## config.mk

```make
export PLATFORM = ihp-sg13g2
export DESIGN_NAME = icache_refill_ctrl_flat
export DESIGN_NICKNAME = d
export VERILOG_FILES = /design/src/rtl/icache_refill_ctrl_pkg.sv /design/src/rtl/icache_refill_ctrl_if.sv /design/src/rtl/icache_refill_ctrl_beat_ctr.sv /design/src/rtl/icache_refill_ctrl.sv /design/src/flat_wrapper.sv
export SDC_FILE = /design/constraint.sdc
export NUM_CORES = 1
export LEC_CHECK = 0
export ABC_AREA = 1
export BUFFER_PORTS_ARGS = -buffer_cell sg13g2_buf_2
export CELL_PAD_IN_SITES_DETAIL_PLACEMENT = 1
export CELL_PAD_IN_SITES_GLOBAL_PLACEMENT = 2
export CORE_MARGIN = 20
export CORE_UTILIZATION = 24
export CTS_CLUSTER_SIZE = 5
export DETAILED_ROUTE_END_ITERATION = 16
export PLACE_DENSITY_LB_ADDON = 0.1
export SETUP_SLACK_MARGIN = 0.15
export SLEW_MARGIN = 40
export SYNTH_ARGS = -nofsm -noshare
export SYNTH_HDL_FRONTEND = slang
export SYNTH_SLANG_ARGS = --single-unit
```

## constraint.sdc

```tcl
create_clock -name CLK -period 1.08 [get_ports CLK]
set_input_delay 0.216 -clock CLK [delete_from_list [all_inputs] [get_ports CLK]]
set_output_delay 0.216 -clock CLK [all_outputs]
set_load 0.05 [all_outputs]
```

## src/rtl/icache_refill_ctrl_pkg.sv

```systemverilog
// Shared fetch-side definitions: refill FSM states, default line geometry and
// the instruction-access-fault cause code consumed by the trap logic.
package ifetch_pkg;

  typedef enum logic [2:0] {
    ST_IDLE,
    ST_REQ,
    ST_BEAT,
    ST_DRAIN,
    ST_DONE
  } refill_state_e;

  localparam int          LINE_BEATS_DEF = 4;
  localparam int          LINE_BYTES     = LINE_BEATS_DEF * 8;
  localparam int          BEAT_IDX_W     = $clog2(LINE_BEATS_DEF);
  localparam logic [63:0] LINE_OFF_MASK  = 64'(LINE_BYTES - 1);

  // Matches the privileged-spec mcause value for instruction access fault.
  localparam logic [5:0]  CAUSE_IAF      = 6'd1;

endpackage

```

## src/rtl/icache_refill_ctrl_if.sv

```systemverilog
// Instruction memory read port: one line request, then a stream of 64-bit beats.
interface icache_refill_ctrl_if #(
  parameter int ADDR_W = 64
);
  logic              MEM_REQ;
  logic [ADDR_W-1:0] MEM_ADDR;
  logic              MEM_GNT;
  logic              MEM_RVALID;
  logic [63:0]       MEM_RDATA;
  logic              MEM_RERR;

  modport master (
    output MEM_REQ, MEM_ADDR,
    input  MEM_GNT, MEM_RVALID, MEM_RDATA, MEM_RERR
  );

  modport slave (
    input  MEM_REQ, MEM_ADDR,
    output MEM_GNT, MEM_RVALID, MEM_RDATA, MEM_RERR
  );
endinterface

```

## src/rtl/icache_refill_ctrl_beat_ctr.sv

```systemverilog
// Loadable modulo-LINE_BEATS beat index plus a separate count of accepted beats,
// so the last beat is found even when the index starts mid-line.
module refill_beat_ctr #(
  parameter int LINE_BEATS = 4,
  parameter int BW         = $clog2(LINE_BEATS)
) (
  input  logic          clk,
  input  logic          rst_n,
  input  logic          load,
  input  logic [BW-1:0] load_idx,
  input  logic          inc,
  output logic [BW-1:0] idx,
  output logic          last
);
  logic [BW-1:0] idx_q, idx_d;
  logic [BW-1:0] num_q, num_d;

  always_comb begin
    idx_d = idx_q;
    num_d = num_q;
    if (load) begin
      idx_d = load_idx;
      num_d = '0;
    end else if (inc) begin
      idx_d = idx_q + BW'(1);
      num_d = num_q + BW'(1);
    end
  end

  always_ff @(posedge clk or negedge rst_n) begin
    if (!rst_n) begin
      idx_q <= '0;
      num_q <= '0;
    end else begin
      idx_q <= idx_d;
      num_q <= num_d;
    end
  end

  assign idx  = idx_q;
  assign last = (num_q == BW'(LINE_BEATS - 1));
endmodule

```

## src/rtl/icache_refill_ctrl.sv

```systemverilog
// Icache miss refill controller: one line fill per miss, beat writes, flush and
// bus-error handling. ICACHE_CRITICAL_WORD_FIRST_EN selects critical-word-first fills.
module icache_refill_ctrl
  import ifetch_pkg::*;
#(
  parameter int LINE_BEATS = LINE_BEATS_DEF,
  parameter int ADDR_W     = 64,
  parameter int BW         = $clog2(LINE_BEATS)
) (
  input  logic                CLK,
  input  logic                reset_n,
  input  logic [ADDR_W-1:0]   FE_PC,
  input  logic                FE_MISS,
  input  logic                FE_FLUSH,
  output logic                IC_STALL,
  output logic                IC_WE,
  output logic [BW-1:0]       IC_WIDX,
  output logic [63:0]         IC_WDATA,
  output logic                IC_LINE_V,
  output logic [ADDR_W-1:0]   IC_LINE_ADDR,
  output logic                F_IAF,
  icache_refill_ctrl_if.master mem
);
  localparam int                OFF_W    = $clog2(LINE_BEATS * 8);
  localparam logic [ADDR_W-1:0] OFF_MASK = ADDR_W'(LINE_BEATS * 8 - 1);

  refill_state_e     state_q, state_d;
  logic              err_q, err_d;
  logic              flush_q, flush_d;
  logic [ADDR_W-1:0] line_addr_q, line_addr_d;
  logic              mem_req_q, mem_req_d;
  logic [ADDR_W-1:0] mem_addr_q, mem_addr_d;
  logic              line_v_q, line_v_d;
  logic              iaf_q, iaf_d;

  logic              accept_miss, ic_we;
  logic              ctr_load, ctr_inc, ctr_last;
  logic [BW-1:0]     ctr_load_idx, ctr_idx;
  logic [ADDR_W-1:0] miss_line, miss_req_addr;

  assign accept_miss = (state_q == ST_IDLE) && FE_MISS && !FE_FLUSH;
  assign miss_line   = FE_PC & ~OFF_MASK;

`ifdef ICACHE_CRITICAL_WORD_FIRST_EN
  assign miss_req_addr = {FE_PC[ADDR_W-1:3], 3'b000};
  assign ctr_load_idx  = FE_PC[OFF_W-1:3];
`else
  assign miss_req_addr = miss_line;
  assign ctr_load_idx  = '0;
`endif

  refill_beat_ctr #(.LINE_BEATS(LINE_BEATS), .BW(BW)) u_beat_ctr (
    .clk      (CLK),
    .rst_n    (reset_n),
    .load     (ctr_load),
    .load_idx (ctr_load_idx),
    .inc      (ctr_inc),
    .idx      (ctr_idx),
    .last     (ctr_last)
  );

  always_comb begin
    state_d     = state_q;
    err_d       = err_q;
    flush_d     = flush_q;
    line_addr_d = line_addr_q;
    mem_req_d   = mem_req_q;
    mem_addr_d  = mem_addr_q;
    line_v_d    = 1'b0;
    iaf_d       = 1'b0;
    ic_we       = 1'b0;
    ctr_load    = 1'b0;
    ctr_inc     = 1'b0;
    unique case (state_q)
      ST_IDLE: begin
        if (accept_miss) begin
          line_addr_d = miss_line;
          mem_addr_d  = miss_req_addr;
          mem_req_d   = 1'b1;
          err_d       = 1'b0;
          flush_d     = 1'b0;
          ctr_load    = 1'b1;
          state_d     = ST_REQ;
        end
      end
      ST_REQ: begin
        if (FE_FLUSH) flush_d = 1'b1;
        if (mem.MEM_GNT) begin
          mem_req_d = 1'b0;
          state_d   = (flush_q || FE_FLUSH) ? ST_DRAIN : ST_BEAT;
        end
      end
      ST_BEAT: begin
        if (mem.MEM_RVALID) begin
          ctr_inc = 1'b1;
          if (FE_FLUSH) begin
            // Abandoned fill; a flush on the final beat leaves nothing to drain.
            flush_d = 1'b1;
            state_d = ctr_last ? ST_IDLE : ST_DRAIN;
          end else if (mem.MEM_RERR) begin
            err_d   = 1'b1;
            iaf_d   = ctr_last;
            state_d = ctr_last ? ST_IDLE : ST_DRAIN;
          end else begin
            ic_we    = 1'b1;
            line_v_d = ctr_last;
            state_d  = ctr_last ? ST_DONE : ST_BEAT;
          end
        end else if (FE_FLUSH) begin
          flush_d = 1'b1;
          state_d = ST_DRAIN;
        end
      end
      ST_DRAIN: begin
        if (mem.MEM_RVALID) begin
          ctr_inc = 1'b1;
          if (ctr_last) begin
            iaf_d   = err_q && !flush_q;
            state_d = ST_IDLE;
          end
        end
      end
      ST_DONE: state_d = ST_IDLE;
      default: state_d = ST_IDLE;
    endcase
  end

  always_ff @(posedge CLK or negedge reset_n) begin
    if (!reset_n) begin
      state_q     <= ST_IDLE;
      err_q       <= 1'b0;
      flush_q     <= 1'b0;
      line_addr_q <= '0;
      mem_req_q   <= 1'b0;
      mem_addr_q  <= '0;
      line_v_q    <= 1'b0;
      iaf_q       <= 1'b0;
    end else begin
      state_q     <= state_d;
      err_q       <= err_d;
      flush_q     <= flush_d;
      line_addr_q <= line_addr_d;
      mem_req_q   <= mem_req_d;
      mem_addr_q  <= mem_addr_d;
      line_v_q    <= line_v_d;
      iaf_q       <= iaf_d;
    end
  end

  assign IC_STALL     = accept_miss || (state_q == ST_REQ) ||
                        (state_q == ST_BEAT) || (state_q == ST_DRAIN);
  assign IC_WE        = ic_we;
  assign IC_WIDX      = ctr_idx;
  assign IC_WDATA     = ic_we ? mem.MEM_RDATA : 64'd0;
  assign IC_LINE_V    = line_v_q;
  assign IC_LINE_ADDR = line_addr_q;
  assign F_IAF        = iaf_q;
  assign mem.MEM_REQ  = mem_req_q;
  assign mem.MEM_ADDR = mem_addr_q;
endmodule

```

## src/flat_wrapper.sv

```systemverilog
// flat-port wrapper written by rule: the top's interface ports become plain ports
module icache_refill_ctrl_flat import ifetch_pkg::*;
#(
  parameter int LINE_BEATS = LINE_BEATS_DEF,
  parameter int ADDR_W     = 64,
  parameter int BW         = $clog2(LINE_BEATS)
)
  (CLK, reset_n, FE_PC, FE_MISS, FE_FLUSH, IC_STALL, IC_WE, IC_WIDX, IC_WDATA, IC_LINE_V, IC_LINE_ADDR, F_IAF, mem_MEM_REQ, mem_MEM_ADDR, mem_MEM_GNT, mem_MEM_RVALID, mem_MEM_RDATA, mem_MEM_RERR);
  icache_refill_ctrl_if #(.ADDR_W(ADDR_W)) mem_i ();
  input  logic CLK;
  input  logic reset_n;
  input  logic [ADDR_W-1:0] FE_PC;
  input  logic FE_MISS;
  input  logic FE_FLUSH;
  output logic IC_STALL;
  output logic IC_WE;
  output logic [BW-1:0] IC_WIDX;
  output logic [63:0] IC_WDATA;
  output logic IC_LINE_V;
  output logic [ADDR_W-1:0] IC_LINE_ADDR;
  output logic F_IAF;
  output wire logic [$bits(mem_i.MEM_REQ)-1:0] mem_MEM_REQ;
  output wire logic [$bits(mem_i.MEM_ADDR)-1:0] mem_MEM_ADDR;
  input wire logic [$bits(mem_i.MEM_GNT)-1:0] mem_MEM_GNT;
  input wire logic [$bits(mem_i.MEM_RVALID)-1:0] mem_MEM_RVALID;
  input wire logic [$bits(mem_i.MEM_RDATA)-1:0] mem_MEM_RDATA;
  input wire logic [$bits(mem_i.MEM_RERR)-1:0] mem_MEM_RERR;
  assign mem_MEM_REQ = mem_i.MEM_REQ;
  assign mem_MEM_ADDR = mem_i.MEM_ADDR;
  assign mem_i.MEM_GNT = mem_MEM_GNT;
  assign mem_i.MEM_RVALID = mem_MEM_RVALID;
  assign mem_i.MEM_RDATA = mem_MEM_RDATA;
  assign mem_i.MEM_RERR = mem_MEM_RERR;
  icache_refill_ctrl #(.LINE_BEATS(LINE_BEATS), .ADDR_W(ADDR_W), .BW(BW)) u_core (.CLK(CLK), .reset_n(reset_n), .FE_PC(FE_PC), .FE_MISS(FE_MISS), .FE_FLUSH(FE_FLUSH), .IC_STALL(IC_STALL), .IC_WE(IC_WE), .IC_WIDX(IC_WIDX), .IC_WDATA(IC_WDATA), .IC_LINE_V(IC_LINE_V), .IC_LINE_ADDR(IC_LINE_ADDR), .F_IAF(F_IAF), .mem(mem_i));
endmodule
```

* Word-level counts from Yosys, hierarchy flattened
Index checks and enable logic that the tools add are counted.
** Cells by class
- Multiplexer cells :: 45
- Reductions and logical operators :: 21
- Equality and inequality tests :: 13
- $lt $le $gt $ge :: 0
- Bitwise gates (word level) :: 0
- Shift-type cells :: 0
- Add/subtract/negate cells :: 2
- Divide/modulo/power cells :: 0
- Multipliers :: 0
** Operators with widths (count)
- $mux W64 :: 1
- $mux W3 :: 9
- $mux W1 :: 25
- $pmux W3 S4 :: 1
- $mux W2 :: 5
- $ne A2 B2 Y1 const B :: 5
- $reduce_and A5 Y1 :: 2
- $pmux W1 S2 :: 4
- $reduce_bool A2 Y1 :: 4
- $eq A3 B2 Y1 const B :: 2
- $ne A2 B1 Y1 const B :: 3
- $reduce_and A3 Y1 :: 2
- $add A2 B1 Y2 const B :: 2
- $logic_or A1 B1 Y1 :: 4
- $reduce_or A2 Y1 :: 2
- $eq A3 B1 Y1 const B :: 1
- $logic_and A1 B1 Y1 :: 3
- $logic_not A3 Y1 :: 1
- $ne A3 B3 Y1 const B :: 1
- $eq A2 B2 Y1 const B :: 1
- $logic_not A1 Y1 :: 2
- $reduce_and A2 Y1 :: 1
** Word-level totals
- Flip-flop bits (word level) :: 71
- Bits in latches :: 0
- ROM bits :: 0
- Bits of input ports :: 135
- Memories :: 0
- Output and inout port bits :: 199
- Memory bits (writable) :: 0

* Depth between registers and ports, before layout
Gate-level depths: netlist of the first run.
- Depth in word-level cells :: 6
- Depth in mapped cells :: 8
- Mapped depth without buffers :: 8

* Cells and area by module
Synthesis of the first run repeated with hierarchy kept, for this count alone.
** Unflattened totals
- Cell total of the unflattened synthesis :: 363
- Area, all modules :: 7027.2 um^2
** By module, submodules not included
- icache_refill_ctrl :: area an instance 6662.5 um^2, cells each 342, times used 1, sequential area each 3282.2 um^2
- refill_beat_ctr :: area an instance 364.7 um^2, cells each 21, times used 1, sequential area each 196.0 um^2

* Worst setup path before layout of the first run
OpenSTA, ideal clock, no wires.
- Path kind :: reg-to-output
- From :: register u_core.state_q[1]
- To :: output IC_WDATA[10]
- Stages on the path, launching flop included :: 9
- Required time :: 0.864 ns
- Path buffers :: 2
- Arrival time :: 1.219 ns
- Path slack :: -0.355 ns
- Cells stage by stage :: dfrbpq_1 > inv_2 > nor2_2 > nand2_2 > nor2_2 > inv_2 > buf_8 > buf_8 > nor2b_1
** On the way
- Cells in the longest elaborated chain, start to end :: 3
** RTL lines
- from (decl) :: line icache_refill_ctrl.sv:27 : refill_state_e state_q, state_d;
- from (signal assigned) :: line icache_refill_ctrl.sv:139 : state_q <= state_d;
- $eq A3 B2 Y1 :: line icache_refill_ctrl.sv:74 : unique case (state_q)
- $mux W1 :: line icache_refill_ctrl.sv:74
- via IC_WE :: line flat_wrapper.sv:16 : output logic IC_WE;
- $mux W64 :: line icache_refill_ctrl.sv:154 : assign IC_WDATA = ic_we ? mem.MEM_RDATA : 64'd0;
- to (decl) :: line flat_wrapper.sv:18 : output logic [63:0] IC_WDATA;
The timed path passes the listed nets, and every way through them passes these cells.

* Worst setup path in the final report of the first run
- From :: register u_core.state_q[1]
- To :: output IC_WDATA[12]
** On the way
- Cells in the longest elaborated chain, start to end :: 3
** RTL lines (line)
- $eq A3 B2 Y1 :: icache_refill_ctrl.sv:74
- $mux W1 :: icache_refill_ctrl.sv:74
- $mux W64 :: icache_refill_ctrl.sv:154
Every way passes these cells.

==> out/qor.csv, run 1 <==
stage,metric,value,unit
status,status,"complete, but fails checks",
status,violated checks,"max-fanout violations, negative setup slack",
route,Initial DRC Count,126,
floorplan,die width,208.4,um
cts,Clock transition at path regs,0.03,ns
floorplan,die area,43450,um^2
worst_hold_path,worst hold path type,in -> reg,
place,placer congestion estimate,0.6182,
logic_synthesis,Compound-Gate Fraction of Synth Area,0.01758,
timing,final-report max-slew violation count,0,
route,Vias/cell,4.825,
critical_path,Worst EP required,0.86,ns
global_routing,largest net degree at the start of global routing,17,
critical_path,WP buf/inv,6,
logic_synthesis,"count leader, synth",dfrbpq_1,
timing,setup tns final,-27.18,ns
floorplan,I/O Pins,334,
route,post-route ant nets,0,
critical_path,reg2reg start,u_core.state_q[1],
pwr,PD cells,1465,nW/um^2
cts,CTS tree,done,
global_routing,first-pass GRT wire length,33440,um
floorplan,Rows,43,
floorplan,Core ar.,27310,um^2
timing,Slew Limit Headroom,0.9150,
cts,CTS max path bufs,2,
cts,CTS sink count,71,
timing,min Tclk post-route,1.493,ns
timing,WHS,0.1140,ns
finish,ratio of cells with drive above 1 in the final layout,0.6498,
logic_synthesis,xor/xnor cell area share of the yosys netlist,0,
logic_synthesis,main combinational cell family by area after synthesis,simple AND/OR/NAND/NOR gates,
finish,fin util,0.4470,
global_routing,antenna violations before repair,0,
job,Max Cap Viol,0,
cts,worst-skew pair later-pin latency,0.29,ns
critical_path,crit start category,register,
place,PortBufs,318,
logic_synthesis,Seq cells post-synth,71,
logic_synthesis,Post-Syn Area,6809,um^2
critical_path,CP Capture Type,primary output,
cts,total number of H-tree levels,4,
timing,fin crit share,1.383,
place,placed cell area,9731,um^2
logic_synthesis,Synth top cells by count,"dfrbpq_1 (71), buf_1 (69), mux2_1 (59)",
critical_path,worst setup path end,IC_WDATA[12],
timing,Setup Skew,0.002982,ns
logic_synthesis,synthesized area per cell,18.81,um^2
cts,CTS root buffer,buf_8,
route,DRC Markers,0,
logic_synthesis,Ys Warns,1,
floorplan,# Taps,0,
floorplan,die height,208.4,um
logic_synthesis,ranking of synthesized cells by area,"dfrbpq_1 (51%), mux2_1 (16%), buf_1 (7.4%)",
finish,Final Instance Area,12210,um^2
logic_synthesis,mux share of post-synthesis cell area,0.1572,
floorplan,Starting Density,0.2494,
route,DR vias,3527,
timing,pins over their fanout limit,1,
critical_path,Register-to-Register Path Depth,19,
timing,Fin. Hold Viols,0,
logic_synthesis,simple-gate area share of the yosys netlist,0.1673,
route,Post-Route WL,24470,um
timing,Final setup viols,74,
logic_synthesis,Cells after Synth,362,
critical_path,slowest CP cell,dfrbpq_2,
route,drt wl/cell,33.47,um
pwr,Max VDD drop,12.84,mV
global_routing,vias in the first global route,3956,
finish,number of nets in the layout,859,
critical_path,Worst Path Arrival,1.28,ns
logic_synthesis,Yosys cell types,26,
timing,Slew @ Worst Pin,0.2131,ns
timing,worst setup margin,-0.4133,ns
critical_path,"Critical Path, Cell by Cell","inv_2, nor2_2, nand2_2, buf_1, nor2_2, inv_4, buf_8, buf_16, nor2b_2, buf_8",
global_routing,gr ovfl total,0,
cts,CTS buffer count,17,
critical_path,crit path max fanout,8,
critical_path,Crit. path cell count,10,
critical_path,Crit Path Class,reg -> out,
logic_synthesis,Yosys top cell by area,dfrbpq_1,
route,drt pass-1 iters,4,
critical_path,reg-to-reg setup timing slack,-0.37,ns
place,pre-CTS WS,-0.3095,ns
logic_synthesis,Synth Flop Type,dfrbpq_1,
critical_path,"slowest stage delay, CP",0.19,ns
timing,Max Freq,669.7,MHz
logic_synthesis,sequential area share after synthesis,0.5108,
timing,RSZ-0062 raised after global routing,true,
place,DP HPWL,19950,um
critical_path,Setup crit start,u_core.state_q[1],
finish,antenna cells,0,
global_routing,Overall Global Routing Usage,0.07184,
critical_path,largest delay contributor family on the critical path,buffers and inverters,
pwr,LEAKAGE,1022,nW
finish,area delta synth->final,79.27,%
logic_synthesis,post-synth top area share,0.5108,
critical_path,reg-to-reg endpoint,u_core.state_q[0],
## layer usage
metal,track usage,routed length (um),part of all wire,up-vias
Metal1,-,-,-,1888
Metal2,0.1676,12520,0.51,1633
Metal3,0.1240,11900,0.49,6
Metal4,0,35,0.0014,0
Metal5,0,0,0,-
## layout make-up
cell class	count	area [um^2]
multi-input cells	194	2540
clock buffers	17	749.3
flip-flops and latches	71	3487
clock inverters	9	48.99
inverters	12	74.39
tie cells	10	72.58
repair buffers	418	5235
fillers	1837	15100
## where the power goes
part | internal, mW | total (mW) | switching, mW
combinational | 3.20 | 8.75 | 5.55
sequential | 5.32 | 5.98 | 0.658
clock | 2.24 | 3.16 | 0.922
## flip-flops by register name, summed over array words and instances (netlist names)
signal	count
u_core.mem.MEM_ADDR	59
u_core.state_q	3
u_core.u_beat_ctr.idx	2
u_core.u_beat_ctr.num_q	2
u_core.F_IAF	1
u_core.IC_LINE_V	1
u_core.err_q	1
u_core.flush_q	1
u_core.mem.MEM_REQ	1
## stage by stage
| stage | power (mW) | cells |
|---|---|---|
| finish | 17.89 | 731 |
| CTS | 17.50 | 723 |
| floorplan | 11.64 | 371 |
| global placement | 13.80 | 670 |
| global route | 18.65 | 731 |
| detailed placement | 13.84 | 672 |
## cell usage in the layout, fill, tap and decap left out, types with 10 or more instances in the layout
cell,Yosys,final
inv_1,10,18
tielo,1,10
nand2_1,25,18
dfrbpq_1,71,66
buf_8,7,79
mux2_1,59,59
buf_16,5,21
nor2b_2,22,65
buf_2,2,242
buf_4,1,41
buf_1,69,52
## cells by family after synthesis
family	count (synthesis)
DFF	71
buffers and inverters	96
and+or+nand+nor	122
other	1
muxes	59
AOI/OAI and AO/OA	13
## worst reg2reg max path: cells and delay by family, from the launching register on
family	cells	stage delay (ns)
buffers and inverters	12	0.81
DFF	1	0.19
and+or+nand+nor	7	0.35
## how the worst min path moves through the flow
stage,start,end,slack [ns],cells past startpoint
CTS,FE_PC[34],u_core.mem.MEM_ADDR[34],0.09,2
detailed placement,u_core.flush_q,u_core.flush_q,0.29,2
global placement,u_core.flush_q,u_core.flush_q,0.28,2
floorplan,u_core.flush_q,u_core.flush_q,0.26,2
finish,FE_PC[29],u_core.mem.MEM_ADDR[29],0.11,2
global route,FE_PC[58],u_core.mem.MEM_ADDR[58],0.08,2
## timing repair
item,4_1_cts,5_1_grt
setup endpoints to repair,133,160
pin swaps,9,5
setup buffers,25,8
gates cloned,0,0
gates resized for setup,152,58
hold buffers,0,0
Power figures use the tool's default switching activity.
==> run 2: changes to the inputs <==
--- a/config.mk
+++ b/config.mk
@@ -14,8 +14,8 @@
 export CTS_CLUSTER_SIZE = 5
 export DETAILED_ROUTE_END_ITERATION = 16
 export PLACE_DENSITY_LB_ADDON = 0.1
-export SETUP_SLACK_MARGIN = 0.15
-export SLEW_MARGIN = 40
+export SETUP_SLACK_MARGIN = 0.2
+export SLEW_MARGIN = 20
 export SYNTH_ARGS = -nofsm -noshare
 export SYNTH_HDL_FRONTEND = slang
 export SYNTH_SLANG_ARGS = --single-unit
==> run 2 against run 1 <==
The run still ends with max-fanout violations, negative setup slack unresolved; global-route usage fell by 0.14 points; final cell count fell by 0.41%; critical path depth rose by 9; first-iteration DRC count fell by 14%; routed wire length rose by 6.7%; sequential power rose by 12%; flip-flop and latch count did not move; critical path type is now reg -> reg; critical endpoint is now u_core.state_q[0]; largest power group unchanged.
==> out/qor.csv, run 2 (same netlist as run 1, synthesis figures left out) <==
stage,metric,value,unit,change
route,DRT Metal2 WL,13660,um,was 12520 um
pwr,LEAKAGE,965.4,nW,was 1022 nW
place,PortBufs,318,,unchanged
finish,max reg flops,59,,unchanged
critical_path,Worst Path Arrival,1.59,ns,was 1.28 ns
cts,CTS root buffer,buf_8,,unchanged
finish,"commonest non-fill, non-tap cell in the layout",buf_8,,was buf_2
floorplan,die width,208.4,um,unchanged
pwr,Switching Share,0.3602,,was 0.3986
critical_path,CP Capture Type,register,,was primary output
route,Post-Route WL,26100,um,was 24470 um
route,DR vias,3579,,was 3527
finish,number of nets in the layout,856,,was 859
timing,pins over their fanout limit,1,,unchanged
global_routing,Overall Global Routing Usage,0.07041,,was 0.07184
timing,setup tns final,-19.93,ns,was -27.18 ns
route,DR WL Metal3,12230,um,was 11900 um
global_routing,gr ovfl total,0,,unchanged
finish,antenna cells,0,,unchanged
critical_path,reg-to-reg setup timing slack,-0.34,ns,was -0.37 ns
timing,Fin. Hold Viols,0,,unchanged
timing,Max Freq,704.9,MHz,was 669.7 MHz
worst_hold_path,Worst Hold End,u_core.mem.MEM_ADDR[50],,was u_core.mem.MEM_ADDR[29]
route,post-route ant nets,0,,unchanged
timing,Slew @ Worst Pin,0.2385,ns,was 0.2131 ns
floorplan,I/O Pins,334,,unchanged
floorplan,Starting Density,0.2494,,unchanged
cts,CTS tree,done,,unchanged
place,DP HPWL,19610,um,was 19950 um
pwr,Sequential Power Share,0.312,,was 0.334
finish,multi-input logic area,2522,um^2,was 2540 um^2
route,drt wl/cell,35.85,um,was 33.47 um
critical_path,Crit Path Class,reg -> reg,,was reg -> out
route,DRC Markers,0,,unchanged
finish,ratio of cells with drive above 1 in the final layout,0.7308,,was 0.6498
timing,min Tclk post-route,1.419,ns,was 1.493 ns
critical_path,crit start category,register,,unchanged
pwr,internal power,13.70,mW,was 10.76 mW
global_routing,first-pass GRT wire length,32950,um,was 33440 um
timing,Setup Skew,0.004501,ns,was 0.002982 ns
timing,Slew Limit Headroom,0.9049,,was 0.9150
timing,final-report max-slew violation count,0,,unchanged
finish,area delta synth->final,108.9,%,was 79.27%
pwr,Tot Pwr,21.42,mW,was 17.89 mW
pwr,sw power,7.714,mW,was 7.130 mW
finish,fill count,1667,,was 1837
finish,FF/Latch Area,3593,um^2,was 3487 um^2
cts,worst-skew pair later-pin latency,0.29,ns,about the same
critical_path,crit path max fanout,3,,was 8
floorplan,Core ar.,27310,um^2,unchanged
pwr,Clk pwr share,0.148,,was 0.177
pwr,PD cells,1505,nW/um^2,was 1465 nW/um^2
place,placed cell area,9767,um^2,was 9731 um^2
cts,CTS max path bufs,2,,unchanged
worst_hold_path,worst hold path type,in -> reg,,unchanged
cts,total number of H-tree levels,4,,unchanged
route,Vias/cell,4.916,,was 4.825
route,drt pass-1 iters,4,,unchanged
critical_path,Worst EP required,1.25,ns,was 0.86 ns
place,placer congestion estimate,0.6053,,was 0.6182
critical_path,Register-to-Register Path Depth,19,,unchanged
pwr,Max VDD drop,14.63,mV,was 12.84 mV
timing,worst setup margin,-0.3386,ns,was -0.4133 ns
route,Metal4 wire length,212,um,was 35 um
place,pre-CTS WS,-0.1496,ns,was -0.3095 ns
status,violated checks,"max-fanout violations, negative setup slack",,unchanged
floorplan,die area,43450,um^2,unchanged
timing,RSZ-0062 raised after global routing,true,,unchanged
floorplan,Rows,43,,unchanged
floorplan,die height,208.4,um,unchanged
route,Initial DRC Count,108,,was 126
status,status,"complete, but fails checks",,unchanged
global_routing,antenna violations before repair,0,,unchanged
floorplan,# Taps,0,,unchanged
timing,fin crit share,1.313,,was 1.383
critical_path,reg-to-reg endpoint,u_core.state_q[0],,unchanged
cts,Clock transition at path regs,0.03,ns,about the same
pwr,Logic pwr share,0.540,,was 0.489
timing,Final setup viols,69,,was 74
job,Max Cap Viol,0,,unchanged
global_routing,largest net degree at the start of global routing,17,,unchanged
worst_hold_path,hold path startpoint,FE_PC[50],,was FE_PC[29]
finish,Final Instance Area,14230,um^2,was 12210 um^2
critical_path,reg2reg start,u_core.state_q[1],,unchanged
worst_hold_path,hold path depth,2,,unchanged
cts,CTS sink count,71,,unchanged
finish,"commonest non-fill, non-tap cells in the layout","buf_8 (210), buf_2 (144), nor2b_2 (65), dfrbpq_2 (63), mux2_1 (59)",,"was buf_2 (242), buf_8 (79), dfrbpq_1 (66), nor2b_2 (65), mux2_1 (59)"
cts,CTS buffer count,17,,unchanged
global_routing,vias in the first global route,4022,,was 3956
==> run 2: cell type report <==
type,count,share of cell area
clock buffers,17,0.05267
flip-flops and latches,71,0.2525
clock inverters,9,0.003443
tie cells,10,0.005101
inverters,12,0.005356
multi-input cells,194,0.1773
repair buffers,415,0.5036
==> run 2: power by group through the flow <==
stage          combinational [mW]  sequential, mW  clock [mW]
6_report                     11.6            6.68        3.17
5_1_grt                      12.0            6.83        3.36
4_1_cts                      8.85            6.10        3.23
3_5_place_dp                 7.85            5.97           0
3_3_place_gp                 7.84            5.95           0
2_1_floorplan                4.00            7.65           0
==> run 2: critical path, stage by stage (launching register included) <==
cell and delay [ns]:
dfrbpq_2 0.18, inv_2 0.03, nor2_2 0.07, nand2_2 0.07
buf_1 0.08, buf_1 0.06, buf_1 0.07, buf_1 0.07
buf_1 0.06, buf_1 0.06, buf_1 0.07, buf_1 0.06
buf_1 0.06, buf_2 0.08, buf_8 0.07, nor2b_2 0.04
nor2_1 0.04, nand2_1 0.04, nand2_1 0.05, nand2_1 0.03
==> run 2: through the flow <==
stage / utilization / hold slack [ns] / instances
after CTS: 0.4450 / 0.09136 / 717
after floorplan: - / 0.2629 / 371
after detailed placement: 0.3577 / 0.2805 / 669
after global placement: 0.3577 / 0.2817 / 669
after global routing: 0.5210 / 0.07965 / 728
final: 0.5210 / 0.1164 / 728
==> run 2: worst max path at each step <==
stage,end,start,slack [ns],cells past startpoint
after floorplan,IC_WDATA[0],u_core.state_q[1],-0.22,8
after global placement,IC_WDATA[39],FE_FLUSH,-0.13,9
after detailed placement,IC_WDATA[35],FE_FLUSH,-0.15,9
after CTS,IC_WDATA[45],u_core.state_q[1],-0.29,9
after global routing,u_core.state_q[0],u_core.state_q[1],-0.44,19
final,u_core.state_q[0],u_core.state_q[1],-0.34,19
==> run 2: metal layers <==
metal	track usage	part of all wire
Metal3	0.1260	0.47
Metal2	0.1579	0.52
Metal5	0	0
Metal4	0.0006184	0.0081
==> run 2: timing repair <==
item | in CTS | in global routing
setup buffers | 22 | 11
pin swaps | 8 | 6
endpoints found under the setup margin | 250 | 241
hold buffers | 0 | 0
gates resized for setup | 215 | 289
==> run 3: changes to the inputs <==
==> constraint.sdc (replaced) <==
create_clock -name CLK -period 1.6 [get_ports CLK]
set_input_delay 0.32 -clock CLK [delete_from_list [all_inputs] [get_ports CLK]]
set_output_delay 0.32 -clock CLK [all_outputs]
set_load 0.05 [all_outputs]
==> run 3 against run 2 <==
The flow still finishes with violations (max-fanout violations, negative setup slack); power is 45% lower; via count shrank 1.6%; final cell count fell by 3.2%; largest cell class unchanged; sequential power decreased by 40%; combinational power shrank 51%; setup slack better by 0.33 ns; clock power is 33% lower; critical path depth unchanged; design area is 18% lower; sequential share of layout area is 4.4 points higher; worst hold slack improved by 0.11 ns.
==> out/qor.csv, run 3 (same netlist as run 1, synthesis figures left out) <==
stage,metric,value,unit,change
finish,"commonest non-fill, non-tap cell in the layout",buf_2,,was buf_8
place,DP HPWL,20970,um,was 19610 um
floorplan,# Taps,0,,unchanged
timing,setup tns final,-0.01361,ns,was -19.93 ns
timing,Fin. Hold Viols,0,,unchanged
global_routing,Overall Global Routing Usage,0.07311,,was 0.07041
finish,final std cells w/o fill,705,,was 728
critical_path,"Critical Path, Cell by Cell","nor2_2, nand2_2, buf_1, buf_1, buf_1, buf_1, buf_1, buf_1, buf_1, buf_1, buf_1, buf_1, buf_1, buf_1, buf_2, nand2_2, nand2_2, nand3_1, nand2_1",,"was inv_2, nor2_2, nand2_2, buf_1, buf_1, buf_1, buf_1, buf_1, buf_1, buf_1, buf_1, buf_1, buf_2, buf_8, nor2b_2, nor2_1, nand2_1, nand2_1, nand2_1"
global_routing,vias in the first global route,3940,,was 4022
place,placer congestion estimate,0.6837,,was 0.6053
floorplan,Rows,43,,unchanged
cts,Clock transition at path regs,0.03,ns,about the same
status,violated checks,"max-fanout violations, negative setup slack",,unchanged
critical_path,Crit Path Class,reg -> reg,,unchanged
route,drt wl/cell,35.26,um,was 35.85 um
global_routing,first-pass GRT wire length,33630,um,was 32950 um
timing,Max Freq,621.7,MHz,was 704.9 MHz
floorplan,Core ar.,27310,um^2,unchanged
finish,area delta synth->final,72.32,%,was 108.9%
pwr,LEAKAGE,1043,nW,was 965.4 nW
route,Vias/cell,4.997,,was 4.916
critical_path,Worst Path Arrival,1.79,ns,was 1.59 ns
timing,worst setup margin,-0.008383,ns,was -0.3386 ns
critical_path,largest delay contributor family on the critical path,buffers and inverters,,unchanged
global_routing,antenna violations before repair,0,,unchanged
route,Post-Route WL,24860,um,was 26100 um
finish,"commonest non-fill, non-tap cells in the layout","buf_2 (264), buf_8 (69), dfrbpq_1 (69), nor2b_2 (64), mux2_1 (59)",,"was buf_8 (210), buf_2 (144), nor2b_2 (65), dfrbpq_2 (63), mux2_1 (59)"
floorplan,die height,208.4,um,unchanged
finish,fin util,0.4297,,was 0.5210
route,DRT Metal2 WL,12940,um,was 13660 um
cts,CTS root buffer,buf_8,,unchanged
pwr,PD cells,1005,nW/um^2,was 1505 nW/um^2
critical_path,"slowest stage delay, CP",0.23,ns,was 0.18 ns
route,Metal4 wire length,121,um,was 212 um
worst_hold_path,worst hold path type,in -> reg,,unchanged
route,DRC Markers,0,,unchanged
pwr,Max VDD drop,11.82,mV,was 14.63 mV
route,DR vias,3523,,was 3579
floorplan,die area,43450,um^2,unchanged
critical_path,reg2reg start,u_core.state_q[2],,was u_core.state_q[1]
critical_path,slowest CP cell,dfrbpq_1,,was dfrbpq_2
timing,RSZ-0062 raised after global routing,true,,unchanged
status,status,"complete, but fails checks",,unchanged
cts,CTS max path bufs,2,,unchanged
timing,Final setup viols,2,,was 69
cts,CTS buffer count,17,,unchanged
critical_path,WP buf/inv,13,,was 12
critical_path,Register-to-Register Path Depth,19,,unchanged
timing,Setup Skew,0.01007,ns,was 0.004501 ns
timing,Slew @ Worst Pin,0.2479,ns,was 0.2385 ns
place,pre-CTS WS,0.1015,ns,was -0.1496 ns
finish,number of nets in the layout,833,,was 856
timing,final-report max-slew violation count,0,,unchanged
route,drt pass-1 iters,4,,unchanged
global_routing,largest net degree at the start of global routing,17,,unchanged
cts,total number of H-tree levels,4,,unchanged
timing,min Tclk post-route,1.608,ns,was 1.419 ns
finish,max reg flops,59,,unchanged
floorplan,die width,208.4,um,unchanged
worst_hold_path,hold path startpoint,FE_PC[32],,was FE_PC[50]
worst_hold_path,hold path depth,2,,unchanged
route,Top Metal Used,Metal4,,unchanged
global_routing,gr ovfl total,0,,unchanged
floorplan,Starting Density,0.2494,,unchanged
timing,Slew Limit Headroom,0.9011,,was 0.9049
job,Max Cap Viol,0,,unchanged
worst_hold_path,Worst Hold End,u_core.mem.MEM_ADDR[32],,was u_core.mem.MEM_ADDR[50]
finish,antenna cells,0,,unchanged
cts,CTS sink count,71,,unchanged
critical_path,crit start category,register,,unchanged
timing,pins over their fanout limit,1,,unchanged
critical_path,CP Capture Type,register,,unchanged
critical_path,reg-to-reg endpoint,u_core.flush_q,,was u_core.state_q[0]
timing,fin crit share,1.005,,was 1.313
place,PortBufs,318,,unchanged
cts,worst-skew pair later-pin latency,0.29,ns,about the same
route,DR WL Metal3,11790,um,was 12230 um
critical_path,crit path max fanout,4,,was 3
route,Initial DRC Count,90,,was 108
floorplan,I/O Pins,334,,unchanged
critical_path,cell mode on critical path,buf_1,,unchanged
place,Placed Instances,643,,was 669
finish,ratio of cells with drive above 1 in the final layout,0.6397,,was 0.7308
critical_path,reg-to-reg setup timing slack,-0.008,ns,was -0.34 ns
critical_path,Worst EP required,1.78,ns,was 1.25 ns
route,post-route ant nets,0,,unchanged
cts,cts hold-fix bufs,0,,unchanged
cts,CTS tree,done,,unchanged
[run 3: worst max-delay path by stage]
stage,startpoint,end,slack [ns],cells after the start
6_report,u_core.state_q[2],u_core.flush_q,-0.008,19
5_1_grt,u_core.state_q[1],u_core.flush_q,-0.08,21
4_1_cts,u_core.state_q[1],IC_WDATA[24],0.07,9
3_5_place_dp,FE_FLUSH,IC_WDATA[32],0.10,9
3_3_place_gp,FE_FLUSH,IC_WDATA[32],0.11,9
2_1_floorplan,FE_FLUSH,IC_WDATA[26],0.10,6
[run 3: layout make-up]
| cell class | instances | area, um^2 |
|---|---|---|
| clock inverters | 9 | 48.99 |
| repair buffers | 392 | 4766 |
| tie cells | 10 | 72.58 |
| clock buffers | 17 | 749.3 |
| inverters | 12 | 90.72 |
| flip-flops and latches | 71 | 3482 |
| multi-input cells | 194 | 2524 |
| fillers | 1865 | 15570 |
[run 3: metrics by stage]
stage	power [mW]	cell area [um^2]	hold slack, ns
floorplan	7.852	7042	0.2629
global placement	9.200	9339	0.2805
detailed placement	9.209	9339	0.2863
CTS	11.62	11280	0.1913
global route	12.28	11730	0.1745
finish	11.79	11730	0.2214
[run 3: metal layers]
metal,GRT usage,vias to the layer above
Metal1,-,1826
Metal2,0.1724,1683
Metal3,0.1247,14
Metal4,0,0
Metal5,0,-
[run 3: repair_timing]
item | in CTS | in global routing
endpoints found under the hold margin | 0 | 0
endpoints found under the setup margin | 66 | 74
pin swaps | 4 | 8
gates cloned | 0 | 0
gates resized for setup | 131 | 54
setup buffers | 28 | 8
[run 3: power breakdown]
part	total [mW]	internal (mW)	switching, mW
clock	2.12	1.51	0.605
sequential	4.00	3.58	0.411
combinational	5.68	1.94	3.74
total	11.8	7.03	4.76
